--- config.mk ---
export PLATFORM = asap7
export DESIGN_NAME = usb_tx_stuff_nrzi
export DESIGN_NICKNAME = d
export VERILOG_FILES = /design/src/rtl/usb_tx_stuff_nrzi.sv
export SDC_FILE = /design/constraint.sdc
export NUM_CORES = 1
export LEC_CHECK = 0
export BUFFER_PORTS_ARGS = -buffer_cell BUFx2_ASAP7_75t_R
export CORE_MARGIN = 2.5
export CORE_UTILIZATION = 56
export CORNER = TC
export DETAILED_ROUTE_END_ITERATION = 7
export PLACE_DENSITY_LB_ADDON = 0.25
export SYNTH_ARGS = -nofsm -noshare
export SYNTH_HDL_FRONTEND = slang
export SYNTH_SLANG_ARGS = --single-unit
--- constraint.sdc ---
# times in ps, capacitances in fF
create_clock -name clk -period 230 [get_ports clk]
set_input_delay 46 -clock clk [delete_from_list [all_inputs] [get_ports clk]]
set_output_delay 46 -clock clk [all_outputs]
set_load 1 [all_outputs]
--- src/rtl/usb_tx_stuff_nrzi.sv ---
// USB transmit back end: bit stuffing, NRZI encoding, EOP generation and
// transceiver line drive. Optional stuffed-bit counter output is enabled by
// defining USB_TX_STUFF_CNT_EN.
module usb_tx_stuff_nrzi #(
  parameter int unsigned STUFF_LEN      = 6,
  parameter int unsigned EOP_SE0_CYCLES = 2,
  parameter bit          LOW_SPEED      = 1'b0
) (
  input  logic       clk,
  input  logic       rst,
  input  logic       pkt_start,
  input  logic       bit_in,
  input  logic       bit_valid,
  input  logic       bit_last,
  output logic       stall,
  output logic       dp,
  output logic       dm,
  output logic       oe,
`ifdef USB_TX_STUFF_CNT_EN
  output logic [7:0] stuff_cnt,
`endif
  output logic       eop_done
);

  localparam int unsigned CntW = $clog2(STUFF_LEN + 1);
  localparam int unsigned EopW = $clog2(EOP_SE0_CYCLES + 2);

  // {dp,dm} for the idle (J) and opposite (K) line states.
  localparam logic [1:0] LineJ = LOW_SPEED ? 2'b01 : 2'b10;
  localparam logic [1:0] LineK = LOW_SPEED ? 2'b10 : 2'b01;
  localparam logic [1:0] LineSe0 = 2'b00;

  typedef enum logic [1:0] {StIdle, StActive, StStuff, StEop} state_e;

  state_e            state_q, state_d;
  logic [CntW-1:0]   ones_q, ones_d;
  logic [EopW-1:0]   eop_cnt_q, eop_cnt_d;
  logic              lvl_q, lvl_d;       // 1 = line at J, 0 = line at K
  logic              last_q, last_d;     // stuffed bit followed the final data bit
  logic [1:0]        line_q, line_d;
  logic              oe_q, oe_d;
  logic              done_q, done_d;
  logic              nxt_lvl;

  // Next-state, NRZI level and registered line outputs.
  always_comb begin
    state_d   = state_q;
    ones_d    = ones_q;
    eop_cnt_d = eop_cnt_q;
    lvl_d     = lvl_q;
    last_d    = last_q;
    line_d    = line_q;
    oe_d      = oe_q;
    done_d    = 1'b0;
    nxt_lvl   = bit_in ? lvl_q : ~lvl_q;

    unique case (state_q)
      StIdle: begin
        line_d = LineJ;
        oe_d   = 1'b0;
        // The eop_done cycle still looks like idle but must not start a packet.
        if (pkt_start && !done_q) begin
          state_d = StActive;
          ones_d  = '0;
          lvl_d   = 1'b1;
        end
      end
      StActive: begin
        if (bit_valid) begin
          oe_d   = 1'b1;
          lvl_d  = nxt_lvl;
          line_d = nxt_lvl ? LineJ : LineK;
          ones_d = bit_in ? ones_q + 1'b1 : '0;
          if (bit_in && (ones_q == CntW'(STUFF_LEN - 1))) begin
            state_d = StStuff;
            last_d  = bit_last;
          end else if (bit_last) begin
            state_d   = StEop;
            eop_cnt_d = '0;
          end
        end
      end
      StStuff: begin
        lvl_d     = ~lvl_q;
        line_d    = lvl_q ? LineK : LineJ;
        ones_d    = '0;
        eop_cnt_d = '0;
        state_d   = last_q ? StEop : StActive;
      end
      StEop: begin
        if (eop_cnt_q < EopW'(EOP_SE0_CYCLES)) begin
          line_d    = LineSe0;
          eop_cnt_d = eop_cnt_q + 1'b1;
        end else if (eop_cnt_q == EopW'(EOP_SE0_CYCLES)) begin
          line_d    = LineJ;
          eop_cnt_d = eop_cnt_q + 1'b1;
        end else begin
          line_d  = LineJ;
          oe_d    = 1'b0;
          done_d  = 1'b1;
          lvl_d   = 1'b1;
          ones_d  = '0;
          state_d = StIdle;
        end
      end
      default: state_d = StIdle;
    endcase
  end

  // State and output registers with synchronous reset to idle J.
  always_ff @(posedge clk) begin
    if (rst) begin
      state_q   <= StIdle;
      ones_q    <= '0;
      eop_cnt_q <= '0;
      lvl_q     <= 1'b1;
      last_q    <= 1'b0;
      line_q    <= LineJ;
      oe_q      <= 1'b0;
      done_q    <= 1'b0;
    end else begin
      state_q   <= state_d;
      ones_q    <= ones_d;
      eop_cnt_q <= eop_cnt_d;
      lvl_q     <= lvl_d;
      last_q    <= last_d;
      line_q    <= line_d;
      oe_q      <= oe_d;
      done_q    <= done_d;
    end
  end

  assign stall    = (state_q == StStuff);
  assign dp       = line_q[1];
  assign dm       = line_q[0];
  assign oe       = oe_q;
  assign eop_done = done_q;

`ifdef USB_TX_STUFF_CNT_EN
  logic [7:0] stuff_cnt_q;

  // Stuffed bits in the current packet, saturating, held after EOP.
  always_ff @(posedge clk) begin
    if (rst) begin
      stuff_cnt_q <= '0;
    end else if (state_q == StIdle && pkt_start && !done_q) begin
      stuff_cnt_q <= '0;
    end else if (state_q == StStuff && stuff_cnt_q != 8'hff) begin
      stuff_cnt_q <= stuff_cnt_q + 8'd1;
    end
  end

  assign stuff_cnt = stuff_cnt_q;
`endif

endmodule
==> run_results.csv, run 1 <==
group,metric,value,unit
status,status,"finished clean",
power,p_seq_frac,0.507,
synthesis,avgSynthCellArea,0.116,sq um
power,power_switching_share,0.279,
power,p_leak,13.1,nW
global_routing,grt_use_total,0.0334,
global_routing,grt_max_degree,10,
clock_tree,cts_num_sinks,13,
sta,tns,0,ps
synthesis,yosys_warnings,1,
hold_path,hold_class,"primary input to flip-flop",
placement,io_buffers,10,
routing,dr_total_vias,947,
clock_tree,ctsHtreeMaxLevel,1,
setup_path,start_kind,"flip-flop",
setup_path,worstPathArrival,269,ps
power,p_int,0.102,mW
placement,dpl_cell_area,13.0,sq um
setup_path,worst_setup_path_end_kind,"flip-flop",
final_layout,nFillCells,87,
sta,max_freq,4370,MHz
sta,clock_skew,2.67,ps
setup_path,required,270,ps
global_routing,grt_pass1_vias,845,
final_layout,drive_gt1_frac,0.400,
die,start_util,0.622,
die,io_pins,11,
final_layout,diodes,0,
sta,finalHoldViolations,0,
synthesis,synthesis.nets,101,
setup_path,cpPeakStageDelay,68,ps
setup_path,path_cells,"BUFx6f -> OR3x1 -> AO32x2 -> OA211x2 -> AO21x2",
setup_path,cp_slowest_cell,"DFFHQNx2",
power,powerDensity,10300,nW/um^2
global_routing,overflow,0,
synthesis,yosysUniqueCellTypes,22,
clock_tree,clk_latency,42,ps
die,fp.dieH,9.44,microns
die,core,17.7,sq um
clock_tree,holdBufCountCts,0,
routing,wl_per_cell,1.58,microns
sta,layout_min_cycle_time,229,ps
clock_tree,cts_tree,"done",
routing,post-route-drc-count,0,
clock_tree,clockRootBuffer,"BUFx2",
clock_tree,cts_made_buffers,3,
sta,setup_violations,0,
die,rows,15,
die,dieArea,89.0,sq um
setup_path,crit_type,"flip-flop to flip-flop",
routing,viasPerCell,6.53,
sta,fin_ws,0.924,ps
synthesis,yosysSeqAreaShare,0.344,
final_layout,postLayoutCellArea,13.6,sq um
routing,wl,229,microns
sta,max-slew-margin-rel,0.827,
sta,whs,25.5,ps
clock_tree,clockBufferDepth,2,
run,maxCapViolations,0,
routing,dr.pass1.iters,4,
sta,slew_violations,0,
synthesis,syn-cell-area,11.0,sq um
power,p_sw,0.0394,mW
placement,hpwlAfterDp,175,microns
power,p_comb_frac,0.207,
power,pwr-share-clk,0.285,
synthesis,synthCells,95,
final_layout,syn2layout_area_growth,23.8,%
sta,rsz0062_at_grt,"yes",
synthesis,ys_seq_elements,13,
power,peakVddDrop,2800,uV
die,die_w,9.44,microns
sta,worst_pin_slew,55.2,ps
setup_path,path_max_fanout,7,
placement,place_congestion,0.492,
routing,ant_nets,0,
global_routing,grt_pass1_wl,377,microns
routing,drt_iter0_markers,15,
placement,pre_cts_ws,8.13,ps
final_layout,nets,122,
clock_tree,clkSlewWorstSetupHoldPaths,25,ps
sta,fin_crit_sh,0.996,
[registers in the layout, summed over array words and instances, names as in the netlist]
| register | flops |
|---|---|
| ones_q | 3 |
| eop_cnt_q | 2 |
| line_q | 2 |
| state_q | 2 |
| eop_done | 1 |
| last_q | 1 |
| lvl_q | 1 |
| oe | 1 |
[cell usage in the layout (no fill, tap or decap), drive strengths merged]
cell type,instances
XOR2,1
OA22,1
NAND2,7
NOR2,1
INV,16
AO21,9
AOI21,2
AO221,1
DFFHQN,13
AO32,1
OR2,4
AND4,7
OR3,8
AND3,3
OR5,2
AND2,2
OR4,3
OA211,4
OA21,5
BUF,25
[worst max-delay path, delay by kind of cell (launching register included)]
family                 cells  cell delay [ps]
flip-flops                 1               68
AND/OR/NAND/NOR            1               27
AO/OA/AOI/OAI              3              106
buffers and inverters      1               25
[logic make-up (layout without fill, tap and decap cells)]
logic type | count (synthesis) | after routing | share of synthesized area
compound gates | 23 | 23 | 0.220
xor+xnor | 1 | 1 | 0.0146
buf+inv | 21 | 41 | 0.110
simple gates | 37 | 37 | 0.312
flops | 13 | 13 | 0.344
[cell type report]
| class | instances | area [sq um] | area share |
|---|---|---|---|
| clock buffer | 4 | 0.292 | 0.0214 |
| timing repair buffer | 21 | 1.82 | 0.134 |
| tap | 30 | 0.875 | 0.0641 |
| sequential | 13 | 3.81 | 0.279 |
| multi-input combinational | 61 | 6.09 | 0.447 |
| inverter | 16 | 0.758 | 0.0556 |
[stage by stage]
stage / utilization / std cells / power (mW)
floorplan: - / 95 / 0.0949
global placement: 0.732 / 139 / 0.101
detailed placement: 0.732 / 139 / 0.101
CTS: 0.761 / 145 / 0.140
global route: 0.770 / 145 / 0.145
finish: 0.770 / 145 / 0.141
[power by group through the flow]
stage | clock [mW] | combinational [mW] | sequential (mW)
5_1_grt | 0.0427 | 0.0306 | 0.0717
6_report | 0.0403 | 0.0292 | 0.0716
3_3_place_gp | 0 | 0.0266 | 0.0746
2_1_floorplan | 0 | 0.0206 | 0.0744
3_5_place_dp | 0 | 0.0268 | 0.0747
4_1_cts | 0.0401 | 0.0283 | 0.0716
[final timing paths]
| check | slack (ps) | endpoint | start | depth (start not counted) |
|---|---|---|---|---|
| setup reg to reg | 0.9 | ones_q[2]$_SDFFE_PP0P_ | state_q[1]$_SDFFE_PP0P_ | 5 |
| hold reg to reg | 66 | line_q[0]$_SDFFE_PP0P_ | line_q[0]$_SDFFE_PP0P_ | 2 |
| setup / recovery | 0.9 | ones_q[2]$_SDFFE_PP0P_ | state_q[1]$_SDFFE_PP0P_ | 5 |
| hold / removal | 26 | line_q[0]$_SDFFE_PP0P_ | rst | 2 |
[metal layers]
| metal | wire length (microns) | vias to the layer above | global-route usage |
|---|---|---|---|
| M3 | 108 | 70 | 0.0641 |
| M7 | 0 | - | 0 |
| M6 | 0 | 0 | 0 |
| M1 | - | 372 | - |
| M2 | 82 | 496 | 0.0704 |
| M5 | 6 | 0 | 0.0102 |
| M4 | 32 | 9 | 0.0174 |
[cell usage after synthesis (all sizes together)]
| master | n | area share |
|---|---|---|
| AND2 | 2 | 0.016 |
| AND3 | 3 | 0.024 |
| AND4 | 7 | 0.065 |
| AO21 | 9 | 0.073 |
| AO221 | 1 | 0.013 |
| AO32 | 1 | 0.011 |
| AOI21 | 2 | 0.021 |
| BUF | 5 | 0.046 |
| DFFHQN | 13 | 0.34 |
| INV | 16 | 0.063 |
| NAND2 | 7 | 0.056 |
| NOR2 | 1 | 0.0079 |
| OA21 | 5 | 0.046 |
| OA211 | 4 | 0.042 |
| OA22 | 1 | 0.013 |
| OR2 | 4 | 0.032 |
| OR3 | 8 | 0.063 |
| OR4 | 3 | 0.028 |
| OR5 | 2 | 0.021 |
| XOR2 | 1 | 0.015 |
[timing repair]
action | 4_1_cts | 5_1_grt
endpoints found under the setup margin | 1 | 3
resized for setup | 4 | 5
setup buffers | 2 | 0
(Power assumes the default switching activity.)
==> run 2: changes to the inputs <==
Settings changed: PLACE_DENSITY_LB_ADDON 0.25 to 0.12.
==> run 2 against run 1 <==
Die area unchanged. Count of clock-buffer cells in the layout did not move. Critical path depth down 2. Utilization is 0.25 points higher. Clock skew grew 1.1 ps. Worst setup slack better by 5.0 ps. Register-to-register slack better by 7 ps. Cell count is 0.69% higher. Largest cell class unchanged. Largest power group unchanged.
==> run_results.csv, run 2 (same netlist as run 1, synthesis figures left out) <==
group,metric,value,unit
setup_path,worst_setup_path_end_kind,"output pin",
sta,slew_violations,0,
clock_tree,cts_num_sinks,13,
global_routing,m4_usage,0.0183,
die,die_w,9.44,microns
power,power_switching_share,0.256,
global_routing,grt_max_degree,10,
final_layout,postLayoutCellArea,13.7,sq um
clock_tree,clockRootBuffer,"BUFx2",
power,p_leak,13.0,nW
final_layout,nFillCells,97,
setup_path,required,184,ps
placement,io_buffers,10,
routing,dr_total_vias,899,
run,maxCapViolations,0,
clock_tree,holdBufCountCts,0,
sta,setup_violations,0,
placement,hpwlAfterDp,179,microns
power,p_sw,0.0395,mW
sta,fin_crit_sh,0.974,
final_layout,mostFrequentLayoutCells,"INVx1 (15), BUFx2 (13), DFFHQNx1 (12), BUFx3 (12)",
placement,dpl_cell_area,12.8,sq um
global_routing,use_m2,0.0639,
final_layout,regMostFlops,"ones_q",
global_routing,grt_util_m3,0.0655,
global_routing,grt_use_total,0.0326,
global_routing,overflow,0,
clock_tree,clkSlewWorstSetupHoldPaths,27,ps
routing,post-route-drc-count,0,
sta,finalHoldViolations,0,
routing,wl_per_cell,1.62,microns
power,pwr-share-clk,0.351,
sta,clock_skew,3.78,ps
hold_path,hold_class,"primary input to flip-flop",
global_routing,grt_pass1_wl,376,microns
sta,max_freq,4460,MHz
sta,layout_min_cycle_time,224,ps
power,fin_total_pwr,0.155,mW
setup_path,crit_type,"flip-flop to output pin",
routing,drt_iter0_markers,24,
final_layout,regArea,3.81,sq um
sta,worst_pin_slew,53.4,ps
die,start_util,0.622,
die,io_pins,11,
setup_path,start_kind,"flip-flop",
setup_path,worstPathArrival,178,ps
clock_tree,clk_latency,42,ps
routing,viasPerCell,6.16,
global_routing,grt_pass1_vias,868,
die,core,17.7,sq um
final_layout,nets,123,
final_layout,multi_input_area,6.08,sq um
final_layout,diodes,0,
final_layout,syn2layout_area_growth,24.2,%
status,status,"finished clean",
sta,tns,0,ps
power,p_int,0.115,mW
final_layout,final_common_cell,"INVx1",
clock_tree,clockBufferDepth,2,
clock_tree,ctsHtreeMaxLevel,1,
routing,ant_nets,0,
die,fp.dieH,9.44,microns
global_routing,top_usage_layer,"M3",
clock_tree,cts_made_buffers,3,
power,powerDensity,11300,nW/um^2
clock_tree,cts_tree,"done",
final_layout,drive_gt1_frac,0.397,
die,dieArea,89.0,sq um
power,p_comb_frac,0.183,
routing,dr.pass1.iters,4,
power,peakVddDrop,3900,uV
final_layout,largest_reg_flops,3,
setup_path,path_max_fanout,6,
placement,place_congestion,0.509,
power,p_seq_frac,0.466,
sta,max-slew-margin-rel,0.833,
routing,wl,236,microns
die,rows,15,
==> run 2: area by class of cell <==
class                           count  area share
Timing Repair Buffer               22       0.130
Clock buffer                        4      0.0309
Inverter                           16      0.0532
Multi-Input combinational cell     61       0.444
Tap cell                           30      0.0639
Sequential cell                    13       0.278
==> run 2: path summary, 6_finish.rpt <==
path	to	slack, ps	start	depth (start not counted)
max	stall	6	state_q[1]$_SDFFE_PP0P_	3
min	line_q[0]$_SDFFE_PP0P_	25	rst	2
max reg2reg	ones_q[2]$_SDFFE_PP0P_	8	state_q[1]$_SDFFE_PP0P_	4
min reg2reg	line_q[0]$_SDFFE_PP0P_	67	line_q[0]$_SDFFE_PP0P_	2
==> run 2: power groups by stage <==
| stage | sequential (mW) | clock (mW) | combinational (mW) |
|---|---|---|---|
| after floorplan | 0.0744 | 0 | 0.0206 |
| after global placement | 0.0747 | 0 | 0.0256 |
| after detailed placement | 0.0748 | 0 | 0.0259 |
| after CTS | 0.0720 | 0.0549 | 0.0272 |
| after global routing | 0.0721 | 0.0576 | 0.0296 |
| final | 0.0720 | 0.0543 | 0.0283 |
==> run 2: what timing repair did <==
action	4_1_cts	5_1_grt
resized for setup	3	1
setup buffers	2	2
setup endpoints to repair	1	1
==> run 2: worst max-delay path: stages (launching register included) <==
cell and delay [ps]:
DFFHQNx2 76, INVx3 21, AND2x4 21, BUFx2 17
==> run 2: per-layer routing <==
metal	wire length, microns	vias to the layer above
M7	0	-
M6	0	0
M5	5	0
M4	28	5
M3	114	54
M2	87	466
M1	-	374
==> run 2: stage by stage <==
| step | worst slack (ps) | hold WS [ps] | instances | utilization |
|---|---|---|---|---|
| final | 5.93 | 24.7 | 146 | 0.773 |
| after global routing | -0.224 | 24.1 | 146 | 0.773 |
| after CTS | 1.33 | 24.0 | 144 | 0.760 |
| after detailed placement | 9.46 | 66.7 | 138 | 0.723 |
| after global placement | 14.8 | 66.6 | 138 | 0.723 |
| after floorplan | 17.7 | 59.8 | 95 | - |
